==> src/rtl/branch_redirect_ctrl.sv <==
// branch_redirect_ctrl: sequences control-flow redirects for the RV32I hart.
// The boot redirect, taken-branch redirects and misaligned-target traps all go
// through one small FSM. Redirect/trap outputs are registered. The flushes are
// combinational, so the wrong-path slots die in the same cycle as the taken event.
module branch_redirect_ctrl #(
  parameter logic [31:0] RESET_ADDR = 32'h0000_0000,
  parameter int          CNT_W      = 32
) (
  input  logic             i_clk,
  input  logic             i_rst_n,
  input  logic             i_ex_valid,
  input  logic             i_ex_ctrl,
  input  logic [1:0]       i_ex_sel,
  input  logic [31:0]      i_ex_target,
  input  logic             i_redir_ready,
  input  logic             i_trap_ack,
  output logic             o_redir_valid,
  output logic [31:0]      o_redir_pc,
  output logic             o_flush_if_id,
  output logic             o_flush_id_ex,
  output logic             o_fetch_hold,
  output logic             o_trap,
  output logic [31:0]      o_trap_pc,
  output logic [CNT_W-1:0] o_ctrl_cnt,
  output logic [CNT_W-1:0] o_taken_cnt
);

  typedef enum logic [1:0] {
    BOOT  = 2'd0,
    IDLE  = 2'd1,
    REDIR = 2'd2,
    TRAP  = 2'd3
  } state_t;

  localparam logic [CNT_W-1:0] CNT_MAX = {CNT_W{1'b1}};
  localparam logic [CNT_W-1:0] CNT_ONE = {{(CNT_W-1){1'b0}}, 1'b1};

  state_t      state_reg;
  logic        redir_valid_reg;
  logic        fetch_hold_reg;
  logic        trap_reg;
  logic [31:0] redir_pc_reg;
  logic [31:0] trap_pc_reg;
  logic        flush;

  logic ctrl_ev;
  logic taken_ev;
  logic aligned;
  logic in_idle;

  assign ctrl_ev  = i_ex_valid & i_ex_ctrl;
  assign taken_ev = ctrl_ev & (i_ex_sel != 2'b11);
  assign aligned  = (i_ex_target[1:0] == 2'b00);
  assign in_idle  = (state_reg == IDLE);

  // Flush wrong-path slots: on a taken event in IDLE, and for the whole
  // time a redirect or trap is outstanding.
  always_comb begin
    flush = 1'b0;
    case (state_reg)
      IDLE:        flush = taken_ev;
      REDIR, TRAP: flush = 1'b1;
      default:     flush = 1'b0;
    endcase
  end

  // Redirect/trap FSM. The outputs are registered alongside the state.
  always_ff @(posedge i_clk) begin
    if (!i_rst_n) begin
      state_reg       <= BOOT;
      redir_valid_reg <= 1'b1;
      fetch_hold_reg  <= 1'b1;
      trap_reg        <= 1'b0;
      redir_pc_reg    <= RESET_ADDR;
      trap_pc_reg     <= 32'h0000_0000;
    end else begin
      case (state_reg)
        BOOT: begin
          if (i_redir_ready) begin
            state_reg       <= IDLE;
            redir_valid_reg <= 1'b0;
            fetch_hold_reg  <= 1'b0;
          end
        end
        IDLE: begin
          if (taken_ev) begin
            fetch_hold_reg <= 1'b1;
            if (aligned) begin
              state_reg       <= REDIR;
              redir_pc_reg    <= i_ex_target;
              redir_valid_reg <= 1'b1;
            end else begin
              state_reg   <= TRAP;
              trap_pc_reg <= i_ex_target;
              trap_reg    <= 1'b1;
            end
          end
        end
        REDIR: begin
          if (i_redir_ready) begin
            state_reg       <= IDLE;
            redir_valid_reg <= 1'b0;
            fetch_hold_reg  <= 1'b0;
          end
        end
        TRAP: begin
          if (i_trap_ack) begin
            state_reg      <= IDLE;
            trap_reg       <= 1'b0;
            fetch_hold_reg <= 1'b0;
          end
        end
        default: begin
          state_reg       <= IDLE;
          redir_valid_reg <= 1'b0;
          fetch_hold_reg  <= 1'b0;
          trap_reg        <= 1'b0;
        end
      endcase
    end
  end

  // Statistics counters: [0] control-flow, [1] taken. They count only in IDLE,
  // so wrong-path events are excluded. They saturate at all-ones.
  logic [CNT_W-1:0] cnt_reg [2];
  logic [1:0]       cnt_inc;

  assign cnt_inc = {in_idle & taken_ev, in_idle & ctrl_ev};

  generate
    for (genvar gi = 0; gi < 2; gi++) begin : g_cnt
      // Saturating increment of one statistics counter.
      always_ff @(posedge i_clk) begin
        if (!i_rst_n) begin
          cnt_reg[gi] <= '0;
        end else if (cnt_inc[gi] && (cnt_reg[gi] != CNT_MAX)) begin
          cnt_reg[gi] <= cnt_reg[gi] + CNT_ONE;
        end
      end
    end
  endgenerate

  assign o_redir_valid = redir_valid_reg;
  assign o_redir_pc    = redir_pc_reg;
  assign o_flush_if_id = flush;
  assign o_flush_id_ex = flush;
  assign o_fetch_hold  = fetch_hold_reg;
  assign o_trap        = trap_reg;
  assign o_trap_pc     = trap_pc_reg;
  assign o_ctrl_cnt    = cnt_reg[0];
  assign o_taken_cnt   = cnt_reg[1];

endmodule
==> config.mk <==
export PLATFORM = asap7
export DESIGN_NAME = branch_redirect_ctrl
export DESIGN_NICKNAME = d
export VERILOG_FILES = /design/src/rtl/branch_redirect_ctrl.sv
export SDC_FILE = /design/constraint.sdc
export NUM_CORES = 1
export LEC_CHECK = 0
export BUFFER_PORTS_ARGS = -buffer_cell BUFx2_ASAP7_75t_R
export CAP_MARGIN = 0
export CORE_ASPECT_RATIO = 0.75
export CORE_UTILIZATION = 50
export CORNER = WC
export CTS_BUF_LIST = BUFx16f_ASAP7_75t_R
export DETAILED_ROUTE_END_ITERATION = 7
export GPL_ROUTABILITY_DRIVEN = 0
export MAX_ROUTING_LAYER = M5
export PLACE_DENSITY = 0.77
export SYNTH_ARGS = -nofsm -noshare
export SYNTH_HDL_FRONTEND = slang
export SYNTH_SLANG_ARGS = --single-unit
==> constraint.sdc <==
# times in ps, capacitances in fF
create_clock -name i_clk -period 1020 [get_ports i_clk]
set_input_delay 204 -clock i_clk [delete_from_list [all_inputs] [get_ports i_clk]]
set_output_delay 204 -clock i_clk [all_outputs]
set_load 1 [all_outputs]
# After elaboration in Yosys (flattened, before gate mapping)
# Memories as Yosys holds them, arrays and structs flattened.
# Cells that the tools add are included.
dict set report totals {
  reg_bits 69
  inputBits 40
  ram_bits 64
  mem_count 1
  output_inout_bits 133
}
# memory words width read_ports rd_clocked_by_memory_dff wr line_no
set mem_list {}
lappend mem_list {cnt_reg 2 32 2 0 2 125} ;# logic [CNT_W-1:0] cnt_reg [2];
dict set report op_classes {
  mux 25
  n_addsub 2
  reduce_logical 13
  eq_ne 11
  bitwise_logic 7
}
# op n
set ops {}
lappend ops {{adder 32 x 1 -> 32 bit, second input constant} 2}
lappend ops {{two-way mux 32 bit} 2}
lappend ops {{!= test 32 bit, second input constant} 2}
lappend ops {{two-way mux 1 bit} 15}
lappend ops {{!= test 2 bit, second input constant} 5}
lappend ops {{AND reduction 3 bit} 3}
lappend ops {{AND reduction 4 bit} 2}
lappend ops {{two-way mux 2 bit} 3}
lappend ops {{one-hot mux 1 bit (2 select lines)} 3}
lappend ops {{one-hot mux 2 bit (3 select lines)} 1}
lappend ops {{AND 1 bit} 4}
lappend ops {{equality test 2 bit, second input constant} 2}
lappend ops {{zero test 2 bit} 2}
lappend ops {{nonzero test 2 bit} 2}
lappend ops {{OR reduction 2 bit} 2}
lappend ops {{one-hot mux 1 bit (3 select lines)} 1}
lappend ops {{equality test 2 x 1 -> 1 bit, second input constant} 1}
lappend ops {{logical AND 1 bit} 2}
lappend ops {{!= test 2 x 1 -> 1 bit, second input constant} 1}
lappend ops {{OR 1 bit} 2}
lappend ops {{inverter 1 bit} 1}

# Logic depth before layout (Yosys ltp)
# Gate-level depths: netlist (run 1).
dict set report logic_depth {
  word_depth 8
  ltp_mapped 9
}

# Least setup slack after synthesis (run 1)
# Ideal clock, no wire load.
dict set report synth_timing {
  kind {input port to output port}
  from {input i_ex_sel[0]}
  to {output o_flush_if_id}
  path_stages 5
  arrival_time_ps 427.0
  path_buffers 2
  slack_ps 389.0
  path_cell_list {AND2x2 > OR4x1 > BUFx2 > NAND2x1 > BUFx2}
}
dict set report synth_between {
  elab_chain_len 3
}
# item line_no
set synth_lines {}
lappend synth_lines {{from (decl)} 13} ;# input logic [1:0] i_ex_sel,
lappend synth_lines {{!= test 2 bit} 52} ;# assign taken_ev = ctrl_ev & (i_ex_sel != 2'b11);
lappend synth_lines {{AND 1 bit} 52}
lappend synth_lines {{one-hot mux 1 bit (2 select lines)} 60} ;# case (state_reg)
lappend synth_lines {{to (decl)} 19} ;# output logic o_flush_if_id,
# Every way passes these cells.

# Final worst setup path (run 1)
# Ends and elaborated chain as after synthesis.

==> metrics.md, run 1 <==
| Metric | Value |
|---|---|
| Outcome | `finished, final reports clean` |
| PostCTS Resize Cnt | `0` |
| Avg WL per Cell | `2.05 um` |
| WP buf/inv | `2` |
| Yosys warning total | `1` |
| Fin. Hold Viols | `0` |
| Crit. End Element | `output port` |
| Power Dens Cells | `2740 nW/um2` |
| Actual slew at the worst max-slew pin | `252 ps` |
| M4 routed WL | `217 um` |
| First-pass iteration count of the detailed router | `4` |
| Clock-pin slew on the worst setup and hold paths | `16 ps` |
| Initial DRC Count | `143` |
| Area growth, synth to finish | `12.7%` |
| Top sig layer | `M5` |
| Cell class contributing the biggest share of worst-path delay | `simple AND/OR/NAND/NOR gates` |
| Hold_buf cts | `0` |
| Die width | `18.2 um` |
| Mapped Cells | `818` |
| CP Class | `primary input to output port` |
| Crit path top cell by count | `BUFx2` |
| Post-DP HPWL | `1450 um` |
| Max-Cap Viols | `0` |
| Final nets | `920` |
| Synthesis-stage register bit count | `133` |
| Slowest stage delay, CP | `123 ps` |
| TNS Setup | `0 ps` |
| Syn nets | `858` |
| Overflow after GRT | `0` |
| Largest net degree at the start of global routing | `71` |
| First-pass GRT wire length | `3150 um` |
| Die area | `257 um2` |
| Max reg flops | `64` |
| Vias | `7,169` |
| DRT antenna net count | `0` |
| Routed wire length | `2010 um` |
| Netlist cell types | `28` |
| Fin crit share | `66.1%` |
| Fin Clk Skew | `8.54 ps` |
| Sequential area share after synthesis | `39.5%` |
| Worst hold slack | `84.1 ps` |
| Hold WC Path Type | `flip-flop to flip-flop` |
| H-tree levels | `4` |
| Sw frac | `21.6%` |
| Core ar. | `191 um2` |
| TritonCTS buffer count | `17` |
| Sink Count | `133` |
| Synth top area share | `39.5%` |
| Top cells by area, synth | `DFFHQNx1 40%, OA211x2 10%, BUFx2 9.3%` |
| I/O pin cnt | `173` |
| Critical Path RT | `816 ps` |
| Setup Viol. Count Final | `0` |
| Psw | `65.4 uW` |
| P_int | `235 uW` |
| Worst Path Max Fanout | `16` |
| Post-synth top area cell | `DFFHQNx1` |
| Share of cells above drive strength 1 | `37.3%` |
| Gate power share | `5.2%` |
| # DRC | `0` |
| Most frequent cells in the layout | `174 x BUFx2, 139 x INVx1, 133 x DFFHQNx1, 84 x OA211x2, 54 x AO21x1` |
| Most common cell after layout, fill and taps aside | `BUFx2` |
| Skew-Pair Late Insertion Delay | `84 ps` |
| Startpoint types | `primary input` |
| CTS tree | `built` |
| Die height | `14.1 um` |
| # diodes | `0` |
| Max Slew Vio Count | `0` |
| Critical path arrival | `470 ps` |
| CP cell instances | `BUFx2, AND2x2, OR4x1, NAND2x1, BUFx2` |
| Max IR drop VDD | `1.52 mV` |
| Dpl cells | `949` |
| Sequential power share | `41.9%` |
| Clock Path Buffers | `2` |
| RSZ-0062 raised after global routing | `no` |
| Num rows | `44` |
| Slowest cell on crit path | `OR4x1` |
| Area of the mapped netlist | `98.1 um2` |
| Via-per-instance ratio | `7.31` |
| Rel. slew slack | `21.4%` |
| Clk pwr share | `52.9%` |
| Routed length on M2 | `828 um` |
| Gr usage total | `12.2%` |
| Leakage | `1580 nW` |
| Area after DPL | `103 um2` |
| Period minus WS final | `674 ps` |
| Clock Tree Root | `BUFx16f` |
| Design area | `110 um2` |
| Port bufs | `172` |
| Post-CTS setup buffer count | `0` |
| Synthesized area per cell | `0.120 um2` |
| Finished Layout Cells | `981` |
| Final Util | `57.8%` |
| WL M3 | `870 um` |
| Initial Utilization | `51.3%` |
| Vias in the first global route | `6,592` |
| Max Freq | `1480 MHz` |
## final cells by class
type | instances | area [um2]
clock buffers | 19 | 6.09
clock inverters | 13 | 0.948
fillers | 1023 | 80.7
inverters | 139 | 6.09
multi-input cells | 411 | 42.9
flip-flops and latches | 133 | 38.8
well taps | 88 | 2.57
repair buffers | 178 | 13.1
## through the flow
step	power (mW)	setup WS [ps]
final	0.302	346
after global routing	0.309	336
after CTS	0.304	343
after detailed placement	0.146	296
after global placement	0.146	304
after floorplan	0.142	389
## Yosys cell counts (all sizes together)
cell type  count
AND2          13
AND3          27
AND4           8
AND5          10
AO21          54
AO221          1
AO31           2
AO32           1
AOI21         10
AOI211         6
AOI221         5
BUF          135
DFFHQN       133
INV          139
NAND2         41
NAND3          1
NOR2          18
NOR3           8
OA21          14
OA211         84
OA31           1
OAI21         17
OR2            9
OR3           36
OR4           32
OR5           13
## routing by layer
metal	up-vias	global-route usage, %
M1	2838	-
M2	3724	23.2
M3	498	16.6
M4	109	3.54
M5	0	3.06
M6	0	-
M7	-	-
## logic make-up (layout without fill, tap and decap cells)
logic type	after synthesis	count (layout)	synth area share, %
AO/OA/AOI/OAI	195	195	22.6
buffers and inverters	274	349	16.7
AND/OR/NAND/NOR	216	216	21.2
flip-flops	133	133	39.5
## worst reg2reg max path, stage delays in order, from the launching register on
cell and delay, ps:
DFFHQNx1 112, INVx1 47, OR4x1 108, OR2x2 154, BUFx5 109, NAND2x1 30, OA211x2 57
## power groups by stage
stage	combinational, mW	clock [mW]	sequential [mW]
2_1_floorplan	0.0121	0	0.130
3_3_place_gp	0.0156	0	0.130
3_5_place_dp	0.0157	0	0.130
4_1_cts	0.0158	0.161	0.127
5_1_grt	0.0165	0.166	0.127
6_report	0.0156	0.160	0.127
## final timing paths
check	start	to	slack, ps	depth (start not counted)
setup / recovery	i_ex_sel[0]	o_flush_if_id	346	5
hold / removal	cnt_reg[1][31]	cnt_reg[1][31]	84	1
setup reg to reg	state_reg[1]	o_trap_pc[11]	389	6
hold reg to reg	cnt_reg[1][31]	cnt_reg[1][31]	84	1
Note: power is estimated with default switching activity, not from simulation.
==> run 2, diff against run 1 <==
- clock period: 1020 -> 648 ps (I/O delays scaled with it)
==> run 2 against run 1 <==
Net effect:
- sequential power grew 57%
- sequential share of layout area shrank 0.18 points
- core utilization grew 0.29 points
- worst setup slack lost 240 ps
- critical path type is now flip-flop to flip-flop
==> metrics.md, run 2 (same netlist as run 1, synthesis figures left out) <==
| Metric | Value |
|---|---|
| Avg WL per Cell | `2.06 um` |
| Gr usage total | `12.3%` |
| Overflow after GRT | `0` |
| First-pass iteration count of the detailed router | `2` |
| Place WS | `115 ps` |
| Core ar. | `191 um2` |
| Share of cells above drive strength 1 | `37.7%` |
| Setup Viol. Count Final | `0` |
| Worst Path Max Fanout | `15` |
| Fin. Hold Viols | `0` |
| DRT antenna net count | `0` |
| Initial Utilization | `51.3%` |
| RSZ-0062 raised after global routing | `no` |
| First-pass GRT wire length | `3160 um` |
| Startpoint types | `flip-flop` |
| Clock Path Buffers | `2` |
| Via-per-instance ratio | `7.30` |
| Port bufs | `172` |
| Max reg flops | `64` |
| Finished Layout Cells | `988` |
| Max IR drop VDD | `2.72 mV` |
| Power Dens Cells | `4230 nW/um2` |
| Vias | `7,214` |
| Outcome | `finished, final reports clean` |
| Post-CTS setup buffer count | `0` |
| Skew-Pair Late Insertion Delay | `81 ps` |
| Filler instances | `1,016` |
| Period minus WS final | `544 ps` |
| Initial DRC Count | `175` |
| Final nets | `929` |
| Die width | `18.2 um` |
| CP Class | `flip-flop to flip-flop` |
| FF/Latch Area | `38.8 um2` |
| Largest net degree at the start of global routing | `73` |
| TNS Setup | `0 ps` |
| Die area | `257 um2` |
| H-tree levels | `4` |
| Actual slew at the worst max-slew pin | `202 ps` |
| Post-DP HPWL | `1450 um` |
| TritonCTS buffer count | `17` |
| Area growth, synth to finish | `13.2%` |
| CTS tree | `built` |
| Setup WS post-layout | `104 ps` |
| Fin crit share | `83.9%` |
| Max Freq | `1840 MHz` |
| Hold_buf cts | `0` |
| Die height | `14.1 um` |
| # diodes | `0` |
| Num rows | `44` |
| Clock Tree Root | `BUFx16f` |
| Hold WC Path Type | `flip-flop to flip-flop` |
| # DRC | `0` |
| Clock-pin slew on the worst setup and hold paths | `16 ps` |
| Sink Count | `133` |
| I/O pin cnt | `173` |
| Vias in the first global route | `6,622` |
| Leakage | `1600 nW` |
| Multi-input logic area | `42.9 um2` |
| Critical path arrival | `612 ps` |
| Most frequent cells in the layout | `181 x BUFx2, 140 x INVx1, 133 x DFFHQNx1, 84 x OA211x2, 54 x AO21x1` |
| Dpl cells | `958` |
| Routed wire length | `2040 um` |
| Rel. slew slack | `36.7%` |
| Most common cell after layout, fill and taps aside | `BUFx2` |
| Crit. End Element | `flip-flop` |
| Max-Cap Viols | `0` |
| Fin Clk Skew | `7.17 ps` |
| Max Slew Vio Count | `0` |
| Critical Path RT | `717 ps` |
| PostCTS Resize Cnt | `0` |
==> run 2: area by class of cell <==
type                       count  area share (%)
multi-input combinational    411            38.7
timing repair buffer         187            12.5
inverter                     139            5.49
tap                           88            2.31
clock inverter                11           0.630
sequential                   133            34.9
clock buffer                  19            5.49
==> run 2: through the flow <==
stage / utilization, % / hold WS (ps) / cell area [um2] / power (mW)
after global placement: 54.5 / 86.8 / 104 / 0.228
final: 58.1 / 88.4 / 111 / 0.470
after CTS: 58.1 / 87.9 / 111 / 0.472
after detailed placement: 54.5 / 87.8 / 104 / 0.229
after floorplan: - / 80.9 / 98.1 / 0.223
after global routing: 58.1 / 92.4 / 111 / 0.479
==> run 2: final timing paths <==
check,start,slack (ps),cells past startpoint,to
worst min-delay path,cnt_reg[1][31],88,1,cnt_reg[1][31]
worst max-delay path,cnt_reg[0][9],104,5,cnt_reg[0][25]
worst min register to register,cnt_reg[1][31],88,1,cnt_reg[1][31]
worst max register to register,cnt_reg[0][9],104,5,cnt_reg[0][25]
==> run 2: metal layers <==
metal | global-route usage (%) | routed length, um
M4 | 3.94 | 224
M6 | - | 0
M7 | - | 0
M5 | 2.88 | 91
M3 | 16.7 | 884
M2 | 23.1 | 839
==> run 2: worst max-delay path, stage by stage (launching register included) <==
cell      delay [ps]
DFFHQNx1         108
OR5x1             89
OR3x1             77
OR4x1            134
AND3x1            67
OA211x2           55
==> run 2: where the power goes <==
| group | switching, mW | leakage (nW) | internal (mW) |
|---|---|---|---|
| combinational | 0.0121 | 1120 | 0.0110 |
| clock | 0.0856 | 144 | 0.160 |
| sequential | 0.00184 | 338 | 0.197 |
==> run 3, diff against run 2 <==
- clock period: 648 -> 550 ps (I/O delays scaled with it)
==> run 3 against run 2 <==
Net effect:
- combinational power up 17%
- die area unchanged
- wire length about the same
- via count up 2.0%
- highest routed layer unchanged
- critical path type unchanged
- critical path depth increased by 1
==> metrics.md, run 3 (same netlist as run 1, synthesis figures left out) <==
| Metric | Value |
|---|---|
| # DRC | `0` |
| Worst Path Max Fanout | `11` |
| Clk pwr share | `52.4%` |
| Area growth, synth to finish | `14.8%` |
| Hold WC Path Type | `primary input to flip-flop` |
| Setup WS post-layout | `46.7 ps` |
| Clock Path Buffers | `2` |
| Final nets | `948` |
| Sequential power share | `42.4%` |
| Overflow after GRT | `0` |
| Period minus WS final | `503 ps` |
| Critical path arrival | `573 ps` |
| Post-DP HPWL | `1510 um` |
| Area after DPL | `106 um2` |
| Outcome | `finished, final reports clean` |
| Startpoint types | `flip-flop` |
| Critical Path RT | `620 ps` |
| Gr usage total | `12.6%` |
| Dpl cells | `977` |
| Initial DRC Count | `169` |
| Setup Viol. Count Final | `0` |
| DRT antenna net count | `0` |
| Crit. End Element | `flip-flop` |
| Final Util | `58.9%` |
| RSZ-0062 raised after global routing | `no` |
| Hold path endpoint | `o_trap_pc[28]` |
| Vias | `7,356` |
| Routed length on M2 | `832 um` |
| Total power | `554 uW` |
| Avg WL per Cell | `2.03 um` |
| Reg2reg path depth | `6` |
| Top sig layer | `M5` |
| Die width | `18.2 um` |
| First-pass iteration count of the detailed router | `4` |
| M4 routed WL | `225 um` |
| Num rows | `44` |
| Clock-pin slew on the worst setup and hold paths | `17 ps` |
| Largest net degree at the start of global routing | `66` |
| Die height | `14.1 um` |
| Die area | `257 um2` |
| Vias in the first global route | `6,807` |
| Actual slew at the worst max-slew pin | `182 ps` |
| H-tree levels | `4` |
| Min-delay src | `i_ex_target[28]` |
| Power Dens Cells | `4920 nW/um2` |
| Via-per-instance ratio | `7.30` |
| Worst hold slack | `77.6 ps` |
| Gate power share | `5.2%` |
| CP Class | `flip-flop to flip-flop` |
| Rel. slew slack | `43.1%` |
| I/O pin cnt | `173` |
| Worst hold stages | `2` |
| Setup slack, reg-to-reg | `47 ps` |
| Clock Tree Root | `BUFx16f` |
| Most frequent cells in the layout | `196 x BUFx2, 141 x INVx1, 133 x DFFHQNx1, 84 x OA211x2, 54 x AO21x1` |
| Fin. Hold Viols | `0` |
| Hold_buf cts | `0` |
| PostCTS Resize Cnt | `0` |
| Max reg flops | `64` |
| TritonCTS buffer count | `17` |
| Fin crit share | `91.5%` |
| Routed wire length | `2040 um` |
| Max IR drop VDD | `2.94 mV` |
| Worst r2r src | `cnt_reg[0][13]` |
| Sink Count | `133` |
| Max-Cap Viols | `0` |
| Core ar. | `191 um2` |
| TNS Setup | `0 ps` |
| Sw frac | `21.2%` |
| First-pass GRT wire length | `3250 um` |
| Share of cells above drive strength 1 | `38.9%` |
| CTS tree | `built` |
| Place WS | `55.2 ps` |
| Skew-Pair Late Insertion Delay | `83 ps` |
| Most common cell after layout, fill and taps aside | `BUFx2` |
| Initial Utilization | `51.3%` |
| P_int | `435 uW` |
| Leakage | `1640 nW` |
| Design area | `113 um2` |
| Psw | `117 uW` |
| Fin Clk Skew | `9.46 ps` |
| FF-to-FF End | `cnt_reg[0][17]` |
| Max Freq | `1990 MHz` |
| WL M3 | `898 um` |
| Max Slew Vio Count | `0` |
| Finished Layout Cells | `1,008` |
| # diodes | `0` |
| Port bufs | `172` |
| Post-CTS setup buffer count | `0` |
[run 3: layer usage]
metal,GRT usage (%),vias up
M7,-,-
M6,-,0
M5,3.01,0
M4,3.52,106
M3,17.0,500
M2,24.2,3857
M1,-,2893
[run 3: cell type report]
class / instances / area, um2
Tap cell: 88 / 2.57
Timing Repair Buffer: 206 / 15.4
Sequential cell: 133 / 38.8
Clock buffer: 19 / 6.09
Fill cell: 1017 / 78.6
Clock inverter: 12 / 0.744
Inverter: 139 / 6.09
Multi-Input combinational cell: 411 / 42.9
[run 3: power by group through the flow]
stage	clock network (mW)	registers, mW	logic (mW)
finish	0.290	0.235	0.0285
global route	0.300	0.235	0.0302
CTS	0.292	0.235	0.0288
detailed placement	0	0.241	0.0287
global placement	0	0.241	0.0285
floorplan	0	0.240	0.0216
[run 3: worst max path at each step]
stage	start	to	slack [ps]
after global placement	i_ex_sel[0]	cnt_reg[1][13]	60
after floorplan	cnt_reg[1][3]	cnt_reg[1][10]	37
after CTS	state_reg[1]	o_flush_if_id	51
after global routing	cnt_reg[0][13]	cnt_reg[0][17]	37
after detailed placement	i_ex_sel[0]	cnt_reg[1][21]	55
final	cnt_reg[0][13]	cnt_reg[0][17]	47
[run 3: critical path, stage by stage, from the launching register on]
cell      delay [ps]
DFFHQNx1          92
OR5x1             95
NOR3x1            48
AND4x1           117
BUFx3             66
OAI21x1           16
OA211x2           54
